[config.mk]
export PLATFORM = ihp-sg13g2
export DESIGN_NAME = bcd_cascade_counter
export DESIGN_NICKNAME = d
export VERILOG_FILES = /design/src/rtl/bcd_cascade_counter_pkg.sv /design/src/rtl/bcd_cascade_counter_modn_digit.sv /design/src/rtl/bcd_cascade_counter.sv
export SDC_FILE = /design/constraint.sdc
export NUM_CORES = 1
export LEC_CHECK = 0
export ABC_AREA = 1
export BUFFER_PORTS_ARGS = -buffer_cell sg13g2_buf_4
export CAP_MARGIN = 20
export CORE_AREA = 24 24 87 90
export CTS_CLUSTER_DIAMETER = 40
export CTS_CLUSTER_SIZE = 8
export DETAILED_ROUTE_END_ITERATION = 7
export DIE_AREA = 0 0 111 114
export PLACE_DENSITY_LB_ADDON = 0.25
export REMOVE_ABC_BUFFERS = 1
export SLEW_MARGIN = 20
export SYNTH_ARGS = -nofsm -noshare
export SYNTH_HDL_FRONTEND = slang
export SYNTH_HIERARCHICAL = 1
export SYNTH_SLANG_ARGS = --single-unit
[constraint.sdc]
create_clock -name clk -period 1.1 [get_ports clk]
set_input_delay 0.055 -clock clk [delete_from_list [all_inputs] [get_ports clk]]
set_output_delay 0.055 -clock clk [all_outputs]
set_load 0.01 [all_outputs]
[src/rtl/bcd_cascade_counter_pkg.sv]
// Shared definitions for the cascaded modulo-N counter: radix constants,
// the per-digit operation encoding and the digit-width helper.
package bcd_cascade_counter_pkg;

  localparam int BCD_RADIX = 10;
  localparam int HEX_RADIX = 16;

  typedef enum logic [1:0] {
    OP_HOLD,
    OP_STEP,
    OP_LOAD,
    OP_CLEAR
  } digit_op_e;

  // Bits needed for one digit; never less than 1 so RADIX = 2 still has a bit.
  function automatic int clog2_min1(input int value);
    return (value <= 2) ? 1 : $clog2(value);
  endfunction

endpackage

[src/rtl/bcd_cascade_counter_modn_digit.sv]
// One modulo-RADIX digit with clear > load > step priority and
// at_max/at_min flags feeding the carry chain of the enclosing counter.
module modn_digit
  import bcd_cascade_counter_pkg::*;
#(
  parameter  int RADIX = BCD_RADIX,
  localparam int W     = clog2_min1(RADIX)
) (
  input  logic         clk,
  input  logic         rst,
  input  logic         step,
  input  logic         up_dn,
  input  logic         clear,
  input  logic         load,
  input  logic [W-1:0] din,
  output logic [W-1:0] q,
  output logic         at_max,
  output logic         at_min
);

  localparam logic [W-1:0] MAXV = W'(RADIX - 1);

  logic [W-1:0] q_q, q_d;
  digit_op_e    op;

  always_comb begin
    op = OP_HOLD;
    if (clear)     op = OP_CLEAR;
    else if (load) op = OP_LOAD;
    else if (step) op = OP_STEP;
  end

  assign at_max = (q_q == MAXV);
  assign at_min = (q_q == '0);

  always_comb begin
    q_d = q_q;
    case (op)
      OP_CLEAR: q_d = '0;
      // Out-of-range load digits are forced to zero so the digit stays legal.
      OP_LOAD:  q_d = ({1'b0, din} < (W + 1)'(RADIX)) ? din : '0;
      OP_STEP: begin
        if (up_dn) q_d = at_max ? '0   : q_q + 1'b1;
        else       q_d = at_min ? MAXV : q_q - 1'b1;
      end
      default:  q_d = q_q;
    endcase
  end

  always_ff @(posedge clk or posedge rst) begin
    if (rst) q_q <= '0;
    else     q_q <= q_d;
  end

  assign q = q_q;

endmodule

[src/rtl/bcd_cascade_counter.sv]
// N_DIGITS-digit modulo-RADIX up/down counter with synchronous carry/borrow,
// clear, parallel load with illegal-digit flag, and a cascadable terminal count.
module bcd_cascade_counter
  import bcd_cascade_counter_pkg::*;
#(
  parameter  int RADIX    = BCD_RADIX,
  parameter  int N_DIGITS = 2,
  localparam int DIGIT_W  = clog2_min1(RADIX)
) (
  input  logic                        clk,
  input  logic                        rst,
  input  logic                        en,
  input  logic                        cin,
  input  logic                        up_dn,
  input  logic                        clear,
  input  logic                        load,
  input  logic [N_DIGITS*DIGIT_W-1:0] load_val,
  output logic [N_DIGITS*DIGIT_W-1:0] out,
  output logic                        tc,
  output logic                        load_err
);

  logic                step_en;
  logic [N_DIGITS:0]   carry;
  logic [N_DIGITS-1:0] at_max, at_min, illegal;
  logic                load_err_q, load_err_d;

  assign step_en  = en & cin;
  assign carry[0] = 1'b1;

  // carry[k] is high when every digit below k sits at its wrap value for the
  // current direction, so all digits step on the same edge without rippling.
  for (genvar k = 0; k < N_DIGITS; k++) begin : g_digit
    logic [DIGIT_W-1:0] din_k;

    assign din_k        = load_val[k*DIGIT_W +: DIGIT_W];
    assign illegal[k]   = ({1'b0, din_k} >= (DIGIT_W + 1)'(RADIX));
    assign carry[k + 1] = carry[k] & (up_dn ? at_max[k] : at_min[k]);

    modn_digit #(
      .RADIX (RADIX)
    ) u_digit (
      .clk    (clk),
      .rst    (rst),
      .step   (step_en & carry[k]),
      .up_dn  (up_dn),
      .clear  (clear),
      .load   (load),
      .din    (din_k),
      .q      (out[k*DIGIT_W +: DIGIT_W]),
      .at_max (at_max[k]),
      .at_min (at_min[k])
    );
  end

  assign tc = step_en & carry[N_DIGITS];

  always_comb begin
    load_err_d = 1'b0;
    if (!clear && load) load_err_d = |illegal;
  end

  always_ff @(posedge clk or posedge rst) begin
    if (rst) load_err_q <= 1'b0;
    else     load_err_q <= load_err_d;
  end

  assign load_err = load_err_q;

endmodule
# Word-level counts from Yosys, hierarchy flattened
# Index checks and enable logic that the tools add are counted.
[totals]
inputBits = 15
elab_cells = 49
reg_bits = 9
out_inout_bits = 10
[op_classes]
addsub = 4
bitwise = 4
eq_ne = 8
mux = 19
n_reduce_logical = 7
magnitude_cmp = 4
[op_table]
columns = ["cell", "count"]
rows = [
  ["$mux W4", 8],
  ["$pmux W4 S3", 2],
  ["$add A4 B1 Y4 const B", 2],
  ["$eq A2 B2 Y1 const B", 4],
  ["$eq A4 B4 Y1 const B", 2],
  ["$ge A4 B4 Y1 const B", 2],
  ["$logic_not A4 Y1", 2],
  ["$lt A4 B4 Y1 const B", 2],
  ["$mux W2", 4],
  ["$sub A4 B1 Y4 const B", 2],
  ["$reduce_bool A3 Y1", 2],
  ["$mux W1", 5],
  ["$and A1 B1 Y1", 4],
  ["$eq A2 B1 Y1 const B", 2],
  ["$reduce_or A2 Y1", 1],
  ["$logic_and A1 B1 Y1", 1],
  ["$logic_not A1 Y1", 1],
]

# Logic depth before layout (Yosys ltp)
# Gate-level depths: netlist of the first run.
[depth]
depth_word = 8
ltp_mapped = 12
ltp_nobuf = 12

# Modules after synthesis
# The synthesis of the first run kept the hierarchy.
[by_module_without_submodules]
columns = ["module", "instances", "cells_per_inst", "area_per_inst_um2", "seq_area_each_um2"]
rows = [
  ["modn_digit", 2, 58, 636.9, 196.0],
  ["bcd_cascade_counter", 1, 20, 210.5, 49.0],
]

# Worst setup path after synthesis of the first run
# No wires, ideal clock.
[synth_path]
kind = "flip-flop to flip-flop"
startpoint = "reg g_digit[0].u_digit.q_q[0]"
endpoint = "reg g_digit[1].u_digit.q_q[1]"
path_buffers = 0
path_slack_ns = 0.021
period_less_slack_ns = 1.079
required_ns = 0.980
stages_incl_launch_ff = 12
t_arrival_ns = 0.959
setup_time_ns = 0.120
cell_sequence = "dfrbpq_1 -> inv_2 -> nor2_1 -> and2_1 -> nor2b_1 -> nand2b_2 -> inv_1 -> inv_1 -> nor3_2 -> nor2b_1 -> nand2_1 -> nand3_1"
[synth_between]
elab_chain_len = 8
elab_cells_between_ends = 12
cone_classes = "4 x eq/ne; 5 x mux; 1 x bitwise; 2 x reduce/logical"
[synth_lines]
columns = ["element", "line_no", "source"]
rows = [
  ["start, declared", "bcd_cascade_counter_modn_digit.sv:23", "logic [W-1:0] q_q, q_d;"],
  ["start signal, assigned", "bcd_cascade_counter_modn_digit.sv:52", "else q_q <= q_d;"],
  ["$eq A4 B4 Y1 (*)", "bcd_cascade_counter_modn_digit.sv:33", "assign at_max = (q_q == MAXV);"],
  ["net at_max[0]", "bcd_cascade_counter.sv:25", "logic [N_DIGITS-1:0] at_max, at_min, illegal;"],
  ["$mux W1 (*)", "bcd_cascade_counter.sv:38", "assign carry[k + 1] = carry[k] & (up_dn ? at_max[k] : at_min[k]);"],
  ["$and A1 B1 Y1 (*)", "bcd_cascade_counter.sv:45", ".step (step_en & carry[k]),"],
  ["$mux W1 (*)", "bcd_cascade_counter_modn_digit.sv:30", "else if (step) op = OP_STEP;"],
  ["$mux W2 (*)", "bcd_cascade_counter_modn_digit.sv:29", "else if (load) op = OP_LOAD;"],
  ["$mux W2 (*)", "bcd_cascade_counter_modn_digit.sv:28", "if (clear) op = OP_CLEAR;"],
  ["$eq A2 B1 Y1 or $eq A2 B2 Y1 (tied branches)", "bcd_cascade_counter_modn_digit.sv:38", "case (op)"],
  ["$pmux W4 S3 or $reduce_bool A3 Y1 (tied branches)", "--", ""],
  ["end signal, assigned", "bcd_cascade_counter_modn_digit.sv:52", ""],
  ["end, declared", "bcd_cascade_counter_modn_digit.sv:23", ""],
]
# Mark *: on every way through the listed nets, which the timed path passes. The rest lies on a longest branch.
# A chain may end at the register's enable or synchronous reset.

# Final worst setup path of the first run
[layout_path]
startpoint = "reg g_digit[0].u_digit.q_q[3]"
endpoint = "reg g_digit[1].u_digit.q_q[1]"
# Same word-level chain as after synthesis.

==> summary.txt, run 1 <==
Via density - 5.28
Initial DRC count - 35
Cell area after placement - 0.00189 mm^2
# setup viols final - 0
Max Fanout on Critical Path - 4
Net Sw Power - 178 uW
Overflow after GRT - 0
Post-synthesis cell count - 136
Minimum clock period - 1.07 ns
Placed cell count - 168
DR WL Metal4 - 44 um
DP Wirelength - 2830 um
RSZ-0062 raised after global routing - true
Routed via count - 939
N_diodes - 0
Post-Syn Area - 0.00148 mm^2
Critical path's most frequent cell - inv_2
Die width - 111 um
Top-area cell type share of the netlist area - 29.7%
Setup Skew - 0.00235 ns
Fmax - 0.931 GHz
Post-synth cell types - 16
Most frequent cells in the layout - 30 x nand2_1, 24 x buf_4, 20 x nand3_1, 16 x inv_1, 13 x buf_1
PnR worst setup slack - 0.0255 ns
Worst R2R End - g_digit[1].u_digit/q[1]
Clk network pwr share - 15.8%
Commonest non-fill, non-tap cell in the layout - nand2_1
Final instance area - 0.00201 mm^2
Status - completed
First-pass GRT wire length - 5410 um
Buffers on Ports - 24
Int Power - 611 uW
Crit. End Element - flip-flop
Worst setup SP type - flip-flop
Comb pwr share - 23.7%
Tap Cells - 0
Largest net degree at the start of global routing - 8
Critical path class - flip-flop to flip-flop
CTS Root Cell - buf_2
Later-pin clock latency in the skew report - 0.15 ns
Leading area contributor after synthesis - dfrbpq_1
Effective utilization at floorplan - 39.0%
Synth Register Bits - 9
Worst Hold Class - primary input to async pin
Io pins - 25
Initial antenna violation count - 0
Antenna viol nets, final - 0
Die Ht - 114 um
LEAKAGE - 0.118 uW
Metal2 WL - 1750 um
Die ar. - 0.0127 mm^2
RePlAce Congestion - 0.503
Critical path arrival - 1.11 ns
Nets@finish - 194
Clk slew on worst S/H paths - 0.05 ns
Core area - 0.00380 mm^2
Final Non-Filler Cells - 178
FF/Latch Area - 452 um^2
Net Sw Frac - 22.5%
Slowest CP cell - dfrbpq_1
Wire length per cell - 18.6 um
Worst-Margin Slew - 0.223 ns
Crit path max-delay family - simple AND/OR/NAND/NOR gates
Sequential Power Share - 60.5%
Final period util - 97.7%
Final hold violation count - 0
H-Tree Depth - 1
CP peak stage delay - 0.20 ns
Slew margin rel. - 91.1%
# rows - 16
Fin. max-slew vios - 0
Final wirelength - 3310 um
Vias in the first global route - 982
Ys Warns - 5
Hold buffers post-CTS - 0
Sink Count - 9
PD cells - 393 mW/mm^2
Layout cell share with drive strength beyond 1 - 33.1%
FF-to-FF Start - g_digit[0].u_digit/q[3]
Clock buffer depth - 2
Multi-input gate area - 938 um^2
Buf+Inv Stages, Crit Path - 3
Syn_area_per_cell - 10.9 um^2
Ranking of synthesized cells by area - dfrbpq_1 30%, nand2_1 16%, nand3_1 12%
GRT Total Usage - 3.79%
Pre-CTS WS - 0.0223 ns
Flop2flop setup slack - 0.03 ns
Share of the yosys chip area belonging to registers - 29.7%
CTS tree - built
Drt first pass iters - 4
Max-fanout violation count - 0
Fillers - 258
Metal3 WL - 1520 um
Num CTS Buffers - 3
Worst VDD drop - 3.85 mV
# Max-Cap Violations - 0
Overall power - 789 uW
Reg2reg path depth - 11
CP required - 1.14 ns
Cell Chain, Critical Path - inv_2, nor2_2, and2_1, nor2b_1, nand2b_2, inv_2, inv_2, nor3_2, nor2b_2, nand2_2, nand3_1
Detailed-route DRC error count - 0
Layout area overhead - 35.2%
-- kinds of logic (layout without fill, tap and decap cells) --
group           Yosys count  after routing  synth area share [%]
simple gates             88             88                  51.3
compound gates           17             17                  10.4
buf+inv                  22             64                  8.56
flops                     9              9                  29.7
-- per-layer routing --
layer | GRT usage [%] | share of wire [%] | vias to the layer above
Metal1 | - | - | 523
Metal2 | 9.80 | 53 | 399
Metal3 | 5.88 | 46 | 17
Metal4 | 0 | 1.3 | 0
Metal5 | 0 | 0 | -
-- cell usage after synthesis, drive strengths merged --
cell type / n
nand3: 20
nor2b: 10
nor3: 6
and2: 2
nor2: 15
nand2b: 1
inv: 22
nand2: 34
o21ai: 11
a21oi: 6
dfrbpq: 9
-- worst max-delay path by stage --
stage,from,end,cells after the start
2_1_floorplan,g_digit[0].u_digit/q[0],g_digit[1].u_digit/q[1],11
3_3_place_gp,g_digit[0].u_digit/q[0],g_digit[1].u_digit/q[3],11
3_5_place_dp,g_digit[0].u_digit/q[1],g_digit[1].u_digit/q[1],12
4_1_cts,g_digit[1].u_digit/q[1],tc,7
5_1_grt,g_digit[0].u_digit/q[3],g_digit[1].u_digit/q[1],11
6_report,g_digit[0].u_digit/q[3],g_digit[1].u_digit/q[1],11
-- per-stage QoR --
stage                     TNS, ns  utilization, %  hold WS [ns]
after CTS                       0            50.6        0.0978
after global routing       -0.160            52.8        0.0921
final                           0            52.8        0.0962
after detailed placement        0            49.7         0.260
after global placement          0            49.7         0.253
after floorplan                 0               -         0.169
-- power groups by stage --
stage | clock network (uW) | logic (uW) | registers, uW
2_1_floorplan | 0 | 85.1 | 484
3_3_place_gp | 0 | 171 | 480
3_5_place_dp | 0 | 177 | 480
4_1_cts | 124 | 177 | 473
5_1_grt | 137 | 209 | 478
6_report | 125 | 187 | 478
-- layout make-up --
type	count	area share, %
Inverter	22	6.60
Sequential cell	9	22.5
Clock inverter	1	0.271
Clock buffer	3	1.36
Timing Repair Buffer	38	22.5
Multi-Input combinational cell	105	46.7
-- what timing repair did --
action / 4_1_cts / 5_1_grt
setup endpoints to repair: 0 / 5
resized for setup: 0 / 16
setup buffers: 0 / 6
-- state kept, by name, indices dropped and copies added (netlist names) --
signal / cells
g_digit.u_digit/q: 8
load_err: 1
Note: power is estimated with default switching activity, not from simulation.
==> inputs of run 2 (changes only) <==
BUFFER_PORTS_ARGS = not set   (was -buffer_cell sg13g2_buf_4)
DONT_BUFFER_PORTS = 1   (was not set)
==> summary.txt, run 2 (synthesis gave the netlist of run 1 again) <==
Overall power - 727 uW
CP required - 1.15 ns
Critical Path End - g_digit[1].u_digit/q[1]
Most frequent cells in the layout - 31 x nand2_1, 20 x nand3_1, 16 x inv_1, 11 x o21ai_1, 9 x nor2b_1
Worst VDD drop - 4.48 mV
Minimum clock period - 1.06 ns
Wire length per cell - 20.4 um
CTS tree - built
H-Tree Depth - 1
Num CTS Buffers - 3
Buffers on Ports - 0
Later-pin clock latency in the skew report - 0.16 ns
# rows - 16
Reg2reg path depth - 12
Via density - 5.60
PD cells - 448 mW/mm^2
Setup Skew - 0.00157 ns
GRT Total Usage - 3.45%
Layout cell share with drive strength beyond 1 - 20.1%
# setup viols final - 0
CP startpoint - g_digit[0].u_digit/q[0]
Clk slew on worst S/H paths - 0.05 ns
Worst Hold Class - primary input to async pin
Flop2flop setup slack - 0.04 ns
RSZ-0062 raised after global routing - true
Fin. max-slew vios - 0
Die ar. - 0.0127 mm^2
Largest net degree at the start of global routing - 13
Multi-input gate area - 934 um^2
Die width - 111 um
Hold Slack - 0.0199 ns
Antenna viol nets, final - 0
Vias in the first global route - 883
Critical path class - flip-flop to flip-flop
N_diodes - 0
CTS Root Cell - buf_2
Largest register FFs - 8
DP Wirelength - 2550 um
Final hold violation count - 0
Drt first pass iters - 4
RePlAce Congestion - 0.505
Fillers - 263
Initial antenna violation count - 0
Io pins - 25
Die Ht - 114 um
Sink Count - 9
First-pass GRT wire length - 4820 um
Tap Cells - 0
Worst setup SP type - flip-flop
LEAKAGE - 0.138 uW
Crit. End Element - flip-flop
Metal3 Resource Use GR - 5.66%
Max Fanout on Critical Path - 4
Overflow after GRT - 0
# Max-Cap Violations - 0
Max-fanout violation count - 0
Worst R2R End - g_digit[1].u_digit/q[1]
Final period util - 96.5%
Critical path arrival - 1.11 ns
Nets@finish - 165
Effective utilization at floorplan - 39.0%
Fmax - 0.942 GHz
Routed via count - 835
FF/Latch Area - 446 um^2
Worst-Margin Slew - 0.231 ns
Slew margin rel. - 90.8%
Status - completed
Commonest non-fill, non-tap cell in the layout - nand2_1
Initial DRC count - 23
Final wirelength - 3050 um
Core area - 0.00380 mm^2
Detailed-route DRC error count - 0
Layout area overhead - 9.29%
Grt peak-use layer - Metal2
Metal4 Usage GRT - 0%
GR Util Metal2 - 8.52%
Clock buffer depth - 2
FF-to-FF Start - g_digit[0].u_digit/q[0]
[run 2: cell count changes in the layout (fill, tap and decap cells not counted), sizes merged]
cell / previous run / this run
buf: 41 / 11
dlygate4sd3: 0 / 1
[run 2: how the worst min path moves through the flow]
stage / end / cells after the start
after floorplan: load_err / 2
after CTS: load_err / 1
after detailed placement: load_err / 2
final: load_err / 1
after global routing: load_err / 1
after global placement: load_err / 2
[run 2: where the power goes]
group,internal (uW),switching [uW]
Combinational,49.1,70.7
Sequential,463,15.5
Clock,56.9,72.1
Total,568,158
[run 2: area by class of cell]
| cell class | instances | area share [%] |
|---|---|---|
| clock inverter | 1 | 0.336 |
| inverter | 22 | 8.17 |
| timing repair buffer | 9 | 4.70 |
| sequential | 9 | 27.5 |
| clock buffer | 3 | 1.68 |
| multi-input combinational | 105 | 57.6 |
[run 2: stage by stage]
| step | setup WS (ns) | area [um^2] | std cells | utilization, % | TNS, ns |
|---|---|---|---|---|---|
| global placement | 0.0571 | 1530 | 143 | 40.4 | 0 |
| finish | 0.0384 | 1620 | 149 | 42.7 | 0 |
| CTS | 0.0181 | 1580 | 148 | 41.7 | 0 |
| detailed placement | 0.0393 | 1530 | 143 | 40.4 | 0 |
| global route | -0.0501 | 1620 | 149 | 42.7 | -0.141 |
| floorplan | 0.0209 | 1480 | 136 | - | 0 |
[run 2: worst max-delay path, stage by stage (launching register included)]
cell	delay (ns)
dfrbpq_2	0.21
nor2_2	0.06
nand3_1	0.09
inv_2	0.05
nor2_2	0.03
nor2_2	0.06
nand2b_2	0.06
inv_2	0.04
inv_2	0.03
nor3_2	0.10
nor2b_1	0.12
nand2_1	0.06
nand3_1	0.04
[run 2: per-layer routing]
layer   wire [um]  vias up
Metal1          -      465
Metal5          0        -
Metal2       1550      360
Metal4         51        0
Metal3       1440       10
[run 2: repair_timing]
| item | 4_1_cts | 5_1_grt |
|---|---|---|
| endpoints found under the hold margin | 1 | 0 |
| resized for setup | 0 | 11 |
| hold buffers | 1 | 0 |
| setup buffers | 0 | 1 |
| setup endpoints to repair | 0 | 4 |
==> inputs of run 3 (changes only) <==
SYNTH_HIERARCHICAL = not set   (was 1)
TNS_END_PERCENT = 100   (was not set)
==> summary.txt, run 3 <==
Worst VDD drop - 7.28 mV
CTS Root Cell - buf_2
CP startpoint - g_digit[0].u_digit.q[1]
Commonest non-fill, non-tap cell in the layout - nand2_1
# rows - 16
Setup Skew - 0.00417 ns
Top-area cell type share of the netlist area - 31.8%
Num CTS Buffers - 3
Metal2 WL - 1710 um
Fin Setup TNS - 0 ns
DR WL Metal4 - 34 um
Most frequent cells in the layout - 30 x nand2_1, 21 x nand3_1, 14 x inv_1, 12 x buf_1
Critical path class - flip-flop to output port
PD cells - 476 mW/mm^2
Reg2reg path depth - 8
Largest net degree at the start of global routing - 9
Initial antenna violation count - 0
Layout area overhead - 11.4%
Routed via count - 788
Effective utilization at floorplan - 36.5%
Worst Hold Class - primary input to flip-flop
Post-synth cell types - 17
Vias in the first global route - 781
Worst setup SP type - flip-flop
# setup viols final - 0
Drt first pass iters - 4
Detailed-route DRC error count - 0
Final wirelength - 3170 um
Max-fanout violation count - 0
Antenna viol nets, final - 0
Clk slew on worst S/H paths - 0.06 ns
Flop2flop setup slack - 0.08 ns
Syn_area_per_cell - 11.5 um^2
Tap Cells - 0
Metal3 WL - 1420 um
Die Ht - 114 um
Final hold violation count - 0
Fin. max-slew vios - 0
Wire length per cell - 22.9 um
FF-to-FF Start - g_digit[0].u_digit.q[1]
LEAKAGE - 0.144 uW
Worst Hold Depth - 2
Clock buffer depth - 2
Ranking of synthesized cells by area - dfrbpq_1 32%, nand2_1 16%, nand3_1 14%
Buffers on Ports - 0
Slew margin rel. - 92.6%
Final period util - 94.2%
Synth Register Bits - 9
Most common cell in the netlist - nand2_1
Max Fanout on Critical Path - 6
Primary FF master, synth - dfrbpq_1
N_diodes - 0
DP Wirelength - 2610 um
Via density - 5.71
Worst-Margin Slew - 0.186 ns
# Max-Cap Violations - 0
Post-Syn Area - 0.00139 mm^2
RePlAce Congestion - 0.512
Later-pin clock latency in the skew report - 0.16 ns
Share of the yosys chip area belonging to registers - 31.8%
Crit. End Element - output port
Leading area contributor after synthesis - dfrbpq_1
Post-synthesis cell count - 121
Layout cell share with drive strength beyond 1 - 20.3%
Die width - 111 um
Critical path arrival - 0.98 ns
Die ar. - 0.0127 mm^2
Overflow after GRT - 0
GRT Total Usage - 3.53%
Top cells by count, synth - 31 x nand2_1, 21 x nand3_1, 14 x inv_1
Sink Count - 9
Core area - 0.00380 mm^2
Ys Warns - 1
Minimum clock period - 1.04 ns
Initial DRC count - 50
H-Tree Depth - 1
Nets@finish - 154
Status - completed
Hold Startpoint - load_val[3]
Hold Slack - 0.0317 ns
Worst R2R End - g_digit[1].u_digit.q[2]
First-pass GRT wire length - 4940 um
CP required - 1.04 ns
Largest register FFs - 8
Io pins - 25
Fmax - 0.965 GHz
Hold Path Sink - g_digit[0].u_digit.q[3]
Hold buffers post-CTS - 0
CTS tree - built
## run 3: cell count changes after synthesis, sizes merged, moves of 2 or more
cell | before | now
and2 | 2 | 0
nand2 | 34 | 37
a21oi | 6 | 4
inv | 22 | 15
xnor2 | 0 | 3
nand2b | 1 | 4
nor4 | 0 | 2
nor2b | 10 | 8
o21ai | 11 | 4
nor3 | 6 | 0
nor2 | 15 | 12
## run 3: area by class of cell
type / instances / area (um^2)
Inverter: 15 / 85.3
Clock buffer: 3 / 27.2
Sequential cell: 9 / 454
Multi-Input combinational cell: 97 / 878
Timing Repair Buffer: 13 / 96.2
Clock inverter: 1 / 5.44
Fill cell: 263 / 2260
## run 3: logic make-up (layout without fill, tap and decap cells)
family / after synthesis / count (layout) / synth area share (%)
compound gates: 9 / 9 / 6.14
flops: 9 / 9 / 31.8
xor+xnor: 3 / 3 / 3.14
simple gates: 85 / 85 / 52.9
buf+inv: 15 / 32 / 6.01
## run 3: through the flow
step | power [uW] | instance area (um^2) | std cells | utilization (%) | setup slack, ns
CTS | 720 | 1460 | 129 | 38.3 | 0.0106
finish | 736 | 1550 | 138 | 40.6 | 0.0635
global route | 768 | 1550 | 138 | 40.6 | -0.00980
floorplan | 568 | 1390 | 121 | - | 0.244
detailed placement | 596 | 1420 | 125 | 37.3 | 0.104
global placement | 593 | 1420 | 125 | 37.3 | 0.134
## run 3: how the worst max path moves through the flow
| stage | depth (start not counted) | endpoint | slack (ns) |
|---|---|---|---|
| floorplan | 8 | g_digit[1].u_digit.q[2] | 0.24 |
| global placement | 8 | g_digit[1].u_digit.q[2] | 0.13 |
| detailed placement | 8 | g_digit[1].u_digit.q[2] | 0.10 |
| CTS | 6 | tc | 0.01 |
| global route | 6 | tc | -0.01 |
| finish | 6 | tc | 0.06 |
## run 3: what timing repair did
action | 4_1_cts | 5_1_grt
endpoints found under the setup margin | 1 | 1
setup buffers | 0 | 9
gates resized for setup | 4 | 7
pin swaps | 0 | 5
## run 3: routing by layer
| layer | track usage, % | vias to the layer above | part of all wire [%] |
|---|---|---|---|
| Metal1 | - | 432 | - |
| Metal2 | 9.45 | 348 | 54 |
| Metal4 | 0 | 0 | 1.1 |
| Metal3 | 5.26 | 8 | 45 |
| Metal5 | 0 | - | 0 |
## run 3: where the power goes
| part | internal, uW | switching, uW |
|---|---|---|
| logic | 52.5 | 72.8 |
| clock network | 56.8 | 68.4 |
| registers | 465 | 20.2 |
## run 3: worst max-delay path, stage by stage (launching register included)
cell and delay [ns]:
dfrbpq_2 0.23, nor2_2 0.11, nand3_1 0.12, nand2_2 0.06, nand2_2 0.06, nor4_2 0.12, buf_2 0.12
